**src/rtl/eb_stream_feeder_pkg.sv**
```systemverilog
// rtl/eb_stream_feeder_pkg.sv - OpCodes package: EB opcodes, lane geometry, feeder latencies and FSM states
package OpCodes;

  localparam int NSIG          = 15;
  localparam int REGLD_PER_CLK = 4;

  localparam int EB_EXEC_LAT  = 3;
  localparam int EB_STORE_LAT = 1;

  typedef enum logic [3:0] {
    OP_NOP = 4'd0,
    OP_ADD = 4'd1,
    OP_SUB = 4'd2,
    OP_MUL = 4'd3,
    OP_AND = 4'd4,
    OP_OR  = 4'd5,
    OP_XOR = 4'd6,
    OP_MOV = 4'd7
  } opcode;

  typedef enum logic [2:0] {
    IDLE  = 3'd0,
    LOAD  = 3'd1,
    EXEC  = 3'd2,
    DRAIN = 3'd3,
    RESP  = 3'd4
  } eb_feed_state_t;

endpackage

```
**src/rtl/eb_stream_feeder_timer.sv**
```systemverilog
// rtl/eb_stream_feeder_timer.sv - eb_lat_timer: loadable down-counter with zero flag, shared by EXEC and DRAIN
module eb_lat_timer #(
  parameter int W = 2
) (
  input  logic         clk,
  input  logic         rst,
  input  logic         load,
  input  logic [W-1:0] value,
  output logic         zero
);

  logic [W-1:0] count;

  always_ff @(posedge clk or posedge rst) begin
    if (rst) begin
      count <= '0;
    end else if (load) begin
      count <= value;
    end else if (count != '0) begin
      count <= count - W'(1);
    end
  end

  assign zero = (count == '0);

endmodule

```
**src/rtl/eb_stream_feeder.sv**
```systemverilog
// rtl/eb_stream_feeder.sv - one-job-in-flight EB sequencer: stream in, drive EB strobes, stream result out
// Optional perf_jobs/perf_stall counters under EB_STREAM_FEEDER_PERF_EN.
module eb_stream_feeder
  import OpCodes::*;
#(
  parameter int LANES     = REGLD_PER_CLK,
  parameter int NBITS     = NSIG + 1,
  parameter int EXEC_LAT  = EB_EXEC_LAT,
  parameter int STORE_LAT = EB_STORE_LAT
) (
  input  logic             clk,
  input  logic             rst,
  input  logic             in_valid,
  output logic             in_ready,
  input  logic [NBITS-1:0] in_data [LANES],
  input  opcode            in_op,
  output logic             out_valid,
  input  logic             out_ready,
  output logic [NBITS-1:0] out_data [LANES],
  output logic [NBITS-1:0] eb_input [LANES],
  output opcode            eb_op,
  output logic             eb_wr_en,
  output logic             eb_feed_data,
  input  logic [NBITS-1:0] eb_result [LANES]
`ifdef EB_STREAM_FEEDER_PERF_EN
  ,
  output logic [31:0]      perf_jobs,
  output logic [31:0]      perf_stall
`endif
);

  localparam int MAX_LAT = (EXEC_LAT > STORE_LAT) ? EXEC_LAT : STORE_LAT;
  localparam int TW      = $clog2(MAX_LAT + 1);

  eb_feed_state_t state;
  opcode          op_q;
  logic           t_load;
  logic           t_zero;
  logic [TW-1:0]  t_value;

  // The timer is armed for EXEC on the way out of LOAD and re-armed for DRAIN on the last EXEC cycle.
  assign t_load  = (state == LOAD) || ((state == EXEC) && t_zero);
  assign t_value = (state == LOAD) ? TW'(EXEC_LAT - 1) : TW'(STORE_LAT - 1);

  eb_lat_timer #(.W(TW)) u_timer (
    .clk   (clk),
    .rst   (rst),
    .load  (t_load),
    .value (t_value),
    .zero  (t_zero)
  );

  // Strobes decode from registers only, so reset drops them without waiting for a clock.
  assign in_ready     = (state == IDLE) && !rst;
  assign out_valid    = (state == RESP);
  assign eb_feed_data = (state == LOAD);
  assign eb_wr_en     = (state == LOAD) || ((state == EXEC) && t_zero);

  always_ff @(posedge clk or posedge rst) begin
    if (rst) begin
      state    <= IDLE;
      op_q     <= opcode'('0);
      eb_op    <= opcode'('0);
      eb_input <= '{default: '0};
      out_data <= '{default: '0};
    end else begin
      case (state)
        IDLE: begin
          if (in_valid) begin
            eb_input <= in_data;
            op_q     <= in_op;
            state    <= LOAD;
          end
        end
        LOAD: begin
          eb_op <= op_q;
          state <= EXEC;
        end
        EXEC: begin
          if (t_zero) state <= DRAIN;
        end
        DRAIN: begin
          if (t_zero) begin
            out_data <= eb_result;
            state    <= RESP;
          end
        end
        RESP: begin
          if (out_ready) state <= IDLE;
        end
        default: state <= IDLE;
      endcase
    end
  end

`ifdef EB_STREAM_FEEDER_PERF_EN
  always_ff @(posedge clk or posedge rst) begin
    if (rst) begin
      perf_jobs  <= '0;
      perf_stall <= '0;
    end else if (state == RESP) begin
      if (out_ready) perf_jobs  <= perf_jobs + 32'd1;
      else           perf_stall <= perf_stall + 32'd1;
    end
  end
`endif

endmodule

```
**config.mk**
```make
export PLATFORM = ihp-sg13g2
export DESIGN_NAME = eb_stream_feeder
export DESIGN_NICKNAME = d
export VERILOG_FILES = /design/src/rtl/eb_stream_feeder_pkg.sv /design/src/rtl/eb_stream_feeder_timer.sv /design/src/rtl/eb_stream_feeder.sv
export SDC_FILE = /design/constraint.sdc
export NUM_CORES = 1
export LEC_CHECK = 0
export BUFFER_PORTS_ARGS = -buffer_cell sg13g2_buf_1
export CAP_MARGIN = 20
export CORE_AREA = 17 17 203 206
export CTS_CLUSTER_SIZE = 6
export DETAILED_ROUTE_END_ITERATION = 10
export DIE_AREA = 0 0 220 223
export HOLD_SLACK_MARGIN = 0.1
export SLEW_MARGIN = 0
export SYNTH_ARGS = -nofsm -noshare
export SYNTH_HDL_FRONTEND = slang
export SYNTH_SLANG_ARGS = --single-unit
export TNS_END_PERCENT = 30
```
**constraint.sdc**
```tcl
create_clock -name clk -period 8.8 [get_ports clk]
set_clock_uncertainty 0.2 [all_clocks]
set_input_delay 1.32 -clock clk [delete_from_list [all_inputs] [get_ports clk]]
set_output_delay 1.32 -clock clk [all_outputs]
set_load 0.1 [all_outputs]
```
After elaboration in Yosys (flattened, before gate mapping)
Index checks and enable logic that the tools add are counted.
Operators by class
  mux-type cells: 8
  reduce and logical (&&, ||, !) cells: 11
  equal/unequal tests: 8
  $add $sub $neg: 1
Operators with widths (number)
  case mux 3 bit (5 select lines): 1
  2-to-1 mux 3 bit: 4
  == test 3 x 2 -> 1 bit, second input constant: 2
  2-to-1 mux 2 bit: 3
  != test 2 bit, second input constant: 3
  AND reduction 2 bit: 2
  AND reduction 4 bit: 1
  nonzero test 2 bit: 2
  == test 3 x 1 -> 1 bit, second input constant: 1
  == test 3 bit, second input constant: 1
  zero test 3 bit: 1
  logical AND 1 bit: 2
  zero test 2 bit: 1
  != test 2 x 1 -> 1 bit, second input constant: 1
  subtractor 2 x 1 -> 2 bit, second input constant: 1
  zero test 1 bit: 1
  logical OR 1 bit: 1
Word-level totals
  bits in registers: 141
  output and inout port bits: 136
  word-level logic and storage cells: 40
  input bits: 136

Longest topological paths before layout
Gate-level depths: netlist of the first run.
  word-level depth: 4
  gate-level depth with buffers: 6
  gate-level depth less buffers: 4

By module
A second synthesis of the first run with hierarchy kept.
Unflattened totals
  cell total of the unflattened synthesis: 320
  area total of the unflattened synthesis: 9979.2 µm²
Modules (own cells, without submodules)
  eb_stream_feeder: instances 1, area each 9819.5 µm², cells an instance 310, seq. area each 6809.4 µm²
  eb_lat_timer: instances 1, area each 159.7 µm², cells an instance 10, seq. area each 98.0 µm²

Least setup slack after synthesis of the first run
No wires, ideal clock.
  path type: input to output
  start point: in rst
  end point: out in_ready
  arrival time: 2.554 ns
  path slack: 4.726 ns
  cell stages on the path: 1
  required time: 7.280 ns
  buffers on the path: 0
  path through: nor4_1
On the way
  longest elaborated chain between the ends: 2
RTL lines
  from (decl): line eb_stream_feeder.sv:12  | input logic rst,
  zero test 1 bit (no line)
  logical AND 1 bit: line eb_stream_feeder.sv:54  | assign in_ready = (state == IDLE) && !rst;
  to (decl): line eb_stream_feeder.sv:14  | output logic in_ready,
No other way between the ends.

Final worst setup path of the first run
Ends and elaborated chain as after synthesis.

==> results of run 1 <==
-- worst max-delay path by stage --
stage | start | end | slack, ns
2_1_floorplan | rst | eb_input[0] | 4.67
5_1_grt | rst | in_ready | 5.38
3_5_place_dp | rst | in_ready | 5.40
6_report | rst | in_ready | 5.41
4_1_cts | rst | in_ready | 5.40
3_3_place_gp | rst | in_ready | 5.42
-- layout make-up --
cell class,instances,area [sq um]
clock buffer,49,1500
clock inverter,13,70.8
fill,2036,20800
inverter,5,27.2
multi-input combinational,158,2680
sequential,141,6910
timing repair buffer,317,2300
-- metrics by stage --
stage	worst slack [ns]	total power [W]	cell area (sq um)	utilization
after floorplan	4.67	0.00283	9910	-
after global placement	5.42	0.00306	11900	0.347
after detailed placement	5.40	0.00307	11900	0.347
after CTS	5.40	0.00385	13500	0.393
after global routing	5.38	0.00394	13500	0.393
final	5.41	0.00382	13500	0.393
-- registers in the layout (all words and copies together), names as in the netlist --
register       count
state              3
eb_op              4
out_data          64
u_timer.count      2
op_q               4
eb_input          64
-- cell usage in the layout (no fill, tap or decap), types with 2 or more instances in the layout --
master and n:
a21o_1 2, a21oi_1 2, buf_1 317, buf_16 16, buf_8 33, dfrbpq_1 141
inv_1 18, mux2_1 136, nand2_1 2, nor2_1 3, nor2b_1 3, nor3_1 4
o21ai_1 3
-- report_power, final --
group          total (W)  internal [W]  switching [W]
clock network   0.000770      0.000542       0.000227
logic            0.00163      0.000351        0.00128
registers        0.00142       0.00132       0.000102
total            0.00382       0.00221        0.00161
-- logic make-up after synthesis --
kind of cell           count (synthesis)  share of synthesized area
flip-flops                           141                      0.697
AO/OA/AOI/OAI                          7                    0.00714
AND/OR/NAND/NOR                       15                     0.0145
buffers and inverters                 21                     0.0326
multiplexers                         136                      0.249
-- routing by layer --
layer,track usage,up-vias,part of all wire
Metal5,0,-,0
Metal4,0,0,0.0045
Metal1,-,1962,-
Metal2,0.124,1676,0.47
Metal3,0.109,14,0.52
-- worst max-delay path: cells and delay by family --
kind	cells	cell delay, ns
AND/OR/NAND/NOR	1	0.11
buffers and inverters	2	0.44
==> results.sh, run 1 <==
export IMPL_synth_net_count=456
export IMPL_via_count=3652
export IMPL_crit_chain="buf_1, nor4_1, buf_1"
export IMPL_die_w_um=220
export IMPL_drive_gt1_frac=0.0747
export IMPL_cap_violations=0
export IMPL_antenna_found_initial=0
export IMPL_r2r_start="state[1]"
export IMPL_n_tap_cell=0
export IMPL_cp_start_kind="input port"
export IMPL_post_drt_wl_per_cell_um=31.5
export IMPL_r2r_end="out_data[8]"
export IMPL_total_leakage_power_nw=1410
export IMPL_worstHoldEndpoint="out_data[27]"
export IMPL_status="finished with violations"
export IMPL_instances_no_fill=683
export IMPL_critical_path_max_stage_delay_ns=0.38
export IMPL_tritoncts="done"
export IMPL_power_density_mw_per_mm2=283
export IMPL_grt_pass1_vias=4271
export IMPL_ioPinCount=272
export IMPL_drc_errors=0
export IMPL_avgSynthCellArea_sq_um=31.0
export IMPL_cts_sinks=141
export IMPL_grt_pass1_wl_um=31700
export IMPL_io_buffers=271
export IMPL_clk_latency_ns=0.36
export IMPL_dp_hpwl_um=17400
export IMPL_crit_path_top_delay_cell="buf_1"
export IMPL_gp_congestion=0.591
export IMPL_tns_ns=0
export IMPL_synth_flop_cell="dfrbpq_1"
export IMPL_hold_slack_ns=0.114
export IMPL_fp_row_count=49
export IMPL_hold_buffers=0
export IMPL_diodes=0
export IMPL_cts_root_buffer="buf_8"
export IMPL_core_area_sq_mm=0.0343
export IMPL_rsz0062_at_grt="false"
export IMPL_yosys_top_cells_count="141 x dfrbpq_1, 136 x mux2_1, 10 x buf_8"
export IMPL_finalMaxSlewViolations=0
export IMPL_wl_metal4_um=97
export IMPL_end_kind="output pin"
export IMPL_hold_class="reg -> reg"
export IMPL_hold_start="out_data[27]"
export IMPL_dr_pass1_iters=4
export IMPL_final_hold_viol_count=0
export IMPL_min_path_cells=1
export IMPL_fmax_mhz=295
export IMPL_critPathKind="in -> out"
export IMPL_initial_utilization=0.289
export IMPL_netlist_area_sq_mm=0.00991
export IMPL_post_synth_top_area_cell="dfrbpq_1"
export IMPL_grt_total_usage=0.0580
export IMPL_tightestPinTransition_ns=0.448
export IMPL_cp_arrival_ns=1.87
export IMPL_rr_worst_depth=8
export IMPL_synthTopCellsByArea="dfrbpq_1 70%, mux2_1 25%, buf_8 2.4%"
export IMPL_syn_to_final_growth_pct=36.1
export IMPL_synth_seq_area_share=0.697
export IMPL_ys_warn_count=1
export IMPL_clk_pin_slew_worst_paths_ns=0.02
export IMPL_violations="max-fanout violations"
export IMPL_grt_max_degree=17
export IMPL_numCtsBuffers=49
export IMPL_fin_crit_ns=3.39
export IMPL_yosysMostFrequentCell="dfrbpq_1"
export IMPL_ant_nets=0
export IMPL_htreeDepth=5
export IMPL_peakVddDrop_v=0.00198
export IMPL_cts_resized=0
export IMPL_yosysUniqueCellTypes=16
export IMPL_nets=808
export IMPL_fanout_violations=1
export IMPL_place_inst=621
export IMPL_vias_per_cell=5.35
export IMPL_wl_metal2_um=10200
export IMPL_wl_um=21500
export IMPL_fin_crit_sh=0.385
export IMPL_cp_common_cell="buf_1"
export IMPL_grt_overflow=0
export IMPL_syn_instance_count=320
export IMPL_cts_setup_buffers=0
export IMPL_crit_fanout=2
export IMPL_slew_headroom=0.821
export IMPL_drt_initial_drc_count=158
export IMPL_synth_top_area_frac=0.697
export IMPL_required_ns=7.28
export IMPL_die_h_um=223
export IMPL_dr_wl_metal3_um=11200
export IMPL_fp_dieArea_sq_mm=0.0491
export IMPL_setup_violations=0
export IMPL_regToRegSetupSlack_ns=6.69
export IMPL_synth_seq_cells=141
export IMPL_cts_max_path_buffers=3
Power figures use the tool's default switching activity.
==> run 2, diff against run 1 <==
==> constraint.sdc (replaced) <==
create_clock -name clk -period 3.3 [get_ports clk]
set_clock_uncertainty 0.2 [all_clocks]
set_input_delay 0.495 -clock clk [delete_from_list [all_inputs] [get_ports clk]]
set_output_delay 0.495 -clock clk [all_outputs]
set_load 0.1 [all_outputs]
==> run 2 against run 1 <==
Against the previous run: the run still ends with max-fanout violations unresolved; utilization is 3.4 points higher; highest routed layer unchanged; clock power grew to 2.7 times the previous value; die area stayed put; largest cell class unchanged; via count is 9.3% higher; critical path type is now reg -> out; register-to-register slack worse by 5.3 ns; non-clock buffer count is 71 higher.
==> results.sh, run 2 (synthesis results as in run 1) <==
export IMPL_final_core_util=0.427
export IMPL_tightestPinTransition_ns=0.456
export IMPL_post_drt_wl_per_cell_um=31.2
export IMPL_instances_no_fill=754
export IMPL_final_common_cell="buf_1"
export IMPL_dr_wl_metal3_um=11600
export IMPL_rsz0062_at_grt="false"
export IMPL_fanout_violations=1
export IMPL_wl_um=23500
export IMPL_cp_num_buf_inv=3
export IMPL_status="finished with violations"
export IMPL_peakVddDrop_v=0.00914
export IMPL_vias_per_cell=5.29
export IMPL_dp_worst_setup_slack_ns=1.33
export IMPL_crit_path_top_delay_cell="buf_1"
export IMPL_cap_violations=0
export IMPL_slew_headroom=0.818
export IMPL_cp_arrival_ns=1.46
export IMPL_hold_start="state[1]"
export IMPL_r2r_start="state[1]"
export IMPL_dp_hpwl_um=17400
export IMPL_ant_nets=0
export IMPL_layout_setup_ws_ns=1.14
export IMPL_cp_start_kind="flop"
export IMPL_top_regs="eb_input x64, out_data x64"
export IMPL_p_sw_w=0.00432
export IMPL_fin_crit_ns=2.16
export IMPL_core_area_sq_mm=0.0343
export IMPL_rr_worst_depth=7
export IMPL_io_buffers=271
export IMPL_fp_row_count=49
export IMPL_tritoncts="done"
export IMPL_worstHoldEndpoint="state[0]"
export IMPL_ioPinCount=272
export IMPL_initial_utilization=0.289
export IMPL_cts_sinks=141
export IMPL_globalRoutemetal3Util=0.112
export IMPL_min_path_cells=1
export IMPL_hold_slack_ns=0.0980
export IMPL_gp_congestion=0.591
export IMPL_cts_max_path_buffers=3
export IMPL_finalMaxSlewViolations=0
export IMPL_fin_crit_sh=0.653
export IMPL_fill_cells=1954
export IMPL_antenna_found_initial=0
export IMPL_crit_fanout=8
export IMPL_critPathTopFamily="buffers and inverters"
export IMPL_metal4_usage=0.00173
export IMPL_place_inst=621
export IMPL_die_w_um=220
export IMPL_nets=879
export IMPL_clk_pin_slew_worst_paths_ns=0.03
export IMPL_drive_gt1_frac=0.0716
export IMPL_grt_total_usage=0.0633
export IMPL_regToRegSetupSlack_ns=1.38
export IMPL_power_density_mw_per_mm2=700
export IMPL_die_h_um=223
export IMPL_switching_share=0.421
export IMPL_grt_pass1_vias=4612
export IMPL_hold_class="reg -> reg"
export IMPL_power_frac_seq=0.369
export IMPL_end_kind="output pin"
export IMPL_violations="max-fanout violations"
export IMPL_final_cell_mix="315 x buf_1, 141 x dfrbpq_1, 136 x mux2_1, 71 x dlygate4sd3_1, 33 x buf_8"
export IMPL_clkPwrFrac=0.200
export IMPL_numCtsBuffers=49
export IMPL_tns_ns=0
export IMPL_fmax_mhz=464
export IMPL_crit_chain="buf_1, nand2_1, inv_1, buf_1"
export IMPL_comb_power_share=0.430
export IMPL_cts_root_buffer="buf_8"
export IMPL_top_usage_layer="Metal2"
export IMPL_via_count=3991
export IMPL_grt_util_metal2=0.143
export IMPL_critPathKind="reg -> out"
export IMPL_crit_cells=4
export IMPL_p_int_w=0.00594
export IMPL_fp_dieArea_sq_mm=0.0491
export IMPL_drt_initial_drc_count=151
export IMPL_wl_metal2_um=11600
export IMPL_syn_to_final_growth_pct=47.9
export IMPL_diodes=0
export IMPL_wl_metal4_um=280
export IMPL_grt_overflow=0
export IMPL_drc_errors=0
export IMPL_setup_violations=0
export IMPL_grt_max_degree=17
export IMPL_cp_common_cell="buf_1"
export IMPL_total_leakage_power_nw=1360
export IMPL_r2r_end="out_data[20]"
export IMPL_dr_pass1_iters=4
export IMPL_final_hold_viol_count=0
export IMPL_grt_pass1_wl_um=34600
export IMPL_htreeDepth=5
export IMPL_required_ns=2.60
export IMPL_critical_path_max_stage_delay_ns=0.39
export IMPL_n_tap_cell=0
export IMPL_clk_latency_ns=0.36
run 2: cell types whose count changed in the layout (fill, tap and decap cells not counted):
cell,delta
buf_1,-2
inv_2,+1
dlygate4sd3_1,+71
inv_1,-1
buf_2,+2
run 2: cell type report:
cell class / instances / area (sq um) / share of cell area
Clock buffer: 49 / 1500 / 0.103
Clock inverter: 13 / 70.8 / 0.00483
Inverter: 5 / 29.0 / 0.00198
Multi-Input combinational cell: 158 / 2680 / 0.183
Sequential cell: 141 / 6910 / 0.471
Timing Repair Buffer: 388 / 3460 / 0.236
run 2: metal layers:
layer / up-vias / share of wire
Metal2: 1858 / 0.49
Metal5: - / 0
Metal3: 27 / 0.49
Metal1: 2106 / -
Metal4: 0 / 0.012
run 2: timing repair:
item / CTS / global route
gates resized for setup: 0 / 0
hold buffers: 58 / 13
endpoints found under the hold margin: 58 / 13
setup buffers: 0 / 0
run 2: per-stage QoR:
| stage | cell area [sq um] | power, W |
|---|---|---|
| 2_1_floorplan | 9910 | 0.00754 |
| 3_3_place_gp | 11900 | 0.00816 |
| 3_5_place_dp | 11900 | 0.00817 |
| 4_1_cts | 14400 | 0.0103 |
| 5_1_grt | 14700 | 0.0106 |
| 6_report | 14700 | 0.0103 |
run 2: power by group through the flow:
stage	registers (W)	logic [W]	clock network [W]
global placement	0.00381	0.00435	0
CTS	0.00379	0.00442	0.00209
finish	0.00379	0.00442	0.00205
floorplan	0.00651	0.00103	0
detailed placement	0.00380	0.00438	0
global route	0.00387	0.00456	0.00217
run 2: worst register-to-register path: cells and delay by family, from the launching register on:
family,cells,stage delay [ns]
buf+inv,4,0.77
simple gates,2,0.42
mux,1,0.22
flops,1,0.20
run 2: how the worst max path moves through the flow:
stage	slack, ns	startpoint	end
after floorplan	0.88	rst	in_ready
after global placement	1.41	state[1]	out_data[20]
after detailed placement	1.33	state[1]	out_data[27]
after CTS	1.12	state[0]	eb_feed_data
after global routing	1.01	state[0]	eb_feed_data
final	1.14	state[0]	eb_feed_data
==> run 3, diff against run 2 <==
==> constraint.sdc (replaced) <==
create_clock -name clk -period 2.2 [get_ports clk]
set_clock_uncertainty 0.2 [all_clocks]
set_input_delay 0.33 -clock clk [delete_from_list [all_inputs] [get_ports clk]]
set_output_delay 0.33 -clock clk [all_outputs]
set_load 0.1 [all_outputs]
==> run 3 against run 2 <==
Against the previous run: the run still ends with max-fanout violations unresolved; sequential share of layout area is 3.4 points lower; cell count increased by 9.0%; design area grew 7.9%; wire length is 6.9% higher; global-route usage rose by 0.52 points; via count grew 7.6%; register-to-register slack lost 0.73 ns; largest power group unchanged.
==> results.sh, run 3 (synthesis results as in run 1) <==
export IMPL_slew_headroom=0.796
export IMPL_critPathTopFamily="buffers and inverters"
export IMPL_final_cell_mix="310 x buf_1, 141 x dfrbpq_1, 136 x mux2_1, 134 x dlygate4sd3_1, 37 x buf_8"
export IMPL_antenna_found_initial=0
export IMPL_fin_crit_ns=2.03
export IMPL_tightestPinTransition_ns=0.512
export IMPL_power_density_mw_per_mm2=985
export IMPL_clk_pin_slew_worst_paths_ns=0.03
export IMPL_drive_gt1_frac=0.0779
export IMPL_via_count=4296
export IMPL_nets=947
export IMPL_fanout_violations=1
export IMPL_p_int_w=0.00903
export IMPL_ant_nets=0
export IMPL_cp_arrival_ns=1.50
export IMPL_top_regs="eb_input x64, out_data x64"
export IMPL_core_area_sq_mm=0.0343
export IMPL_comb_power_share=0.436
export IMPL_cts_max_path_buffers=3
export IMPL_htreeDepth=5
export IMPL_instances_no_fill=822
export IMPL_grt_max_degree=17
export IMPL_wl_um=25200
export IMPL_final_hold_viol_count=0
export IMPL_p_sw_w=0.00654
export IMPL_drc_errors=0
export IMPL_final_common_cell="buf_1"
export IMPL_vias_per_cell=5.23
export IMPL_gp_congestion=0.592
export IMPL_place_inst=626
export IMPL_crit_fanout=8
export IMPL_tritoncts="done"
export IMPL_numCtsBuffers=49
export IMPL_switching_share=0.420
export IMPL_violations="max-fanout violations"
export IMPL_dp_hpwl_um=17400
export IMPL_clk_latency_ns=0.36
export IMPL_cp_num_buf_inv=3
export IMPL_total_leakage_power_nw=1320
export IMPL_dr_pass1_iters=4
export IMPL_required_ns=1.67
export IMPL_critical_path_max_stage_delay_ns=0.38
export IMPL_syn_to_final_growth_pct=59.5
export IMPL_cp_start_kind="flop"
export IMPL_grt_pass1_vias=4991
export IMPL_tns_ns=0
export IMPL_peakVddDrop_v=0.0111
export IMPL_clkPwrFrac=0.198
export IMPL_cts_sinks=141
export IMPL_grt_pass1_wl_um=37700
export IMPL_cts_setup_buffers=0
export IMPL_cap_violations=0
export IMPL_post_drt_wl_per_cell_um=30.6
export IMPL_finalMaxSlewViolations=0
export IMPL_die_w_um=220
export IMPL_rsz0062_at_grt="false"
export IMPL_fp_dieArea_sq_mm=0.0491
export IMPL_fp_row_count=49
export IMPL_initial_utilization=0.289
export IMPL_grt_total_usage=0.0686
export IMPL_crit_path_top_delay_cell="buf_1"
export IMPL_critPathKind="reg -> out"
export IMPL_setup_violations=0
export IMPL_end_kind="output pin"
export IMPL_fmax_mhz=494
export IMPL_io_buffers=271
export IMPL_n_tap_cell=0
export IMPL_die_h_um=223
export IMPL_cp_common_cell="buf_1"
export IMPL_drt_initial_drc_count=135
export IMPL_fin_total_pwr_w=0.0156
export IMPL_fin_crit_sh=0.921
export IMPL_hold_buffers=134
export IMPL_cts_resized=0
export IMPL_power_frac_seq=0.365
export IMPL_cts_root_buffer="buf_8"
export IMPL_crit_chain="buf_1, nor2_1, nand2_1, inv_1, buf_1"
export IMPL_diodes=0
export IMPL_status="finished with violations"
export IMPL_grt_overflow=0
export IMPL_ioPinCount=272
export IMPL_hold_class="reg -> reg"
-- run 3: per-stage QoR --
| stage | setup WS, ns | utilization | instance area, sq um | hold WS [ns] |
|---|---|---|---|---|
| floorplan | 0.106 | - | 9910 | 0.0989 |
| global placement | 0.551 | 0.351 | 12000 | 0.107 |
| detailed placement | 0.545 | 0.351 | 12000 | 0.109 |
| CTS | 0.145 | 0.461 | 15800 | 0.115 |
| global route | 0.0121 | 0.461 | 15800 | 0.123 |
| finish | 0.174 | 0.461 | 15800 | 0.112 |
-- run 3: final cells by class --
cell class / instances / area (sq um)
inverter: 5 / 29.0
clock buffer: 49 / 1500
sequential: 141 / 6910
clock inverter: 13 / 70.8
multi-input combinational: 158 / 2680
timing repair buffer: 456 / 4620
fill: 1830 / 18500
-- run 3: worst paths after layout --
path | start | end | slack [ns] | depth (start not counted)
min in group asynchronous | rst | state[1] | 0.16 | 3
max reg2reg | u_timer.count[0] | out_data[34] | 0.65 | 4
min reg2reg | eb_input[18] | eb_input[18] | 0.11 | 1
max in group asynchronous | rst | eb_input[6] | 1.17 | 5
max | state[1] | eb_feed_data | 0.17 | 5
min | eb_input[18] | eb_input[18] | 0.11 | 1
-- run 3: per-layer routing --
layer,track usage,vias up,routed length [um]
Metal1,-,2259,-
Metal2,0.164,2000,13200
Metal3,0.115,37,11700
Metal4,0.000999,0,215
Metal5,0,-,0
-- run 3: power groups by stage --
stage	clock, W	combinational, W	sequential [W]
global placement	0	0.00662	0.00570
floorplan	0	0.00155	0.00976
global route	0.00327	0.00701	0.00580
finish	0.00309	0.00679	0.00569
detailed placement	0	0.00663	0.00570
CTS	0.00314	0.00680	0.00568
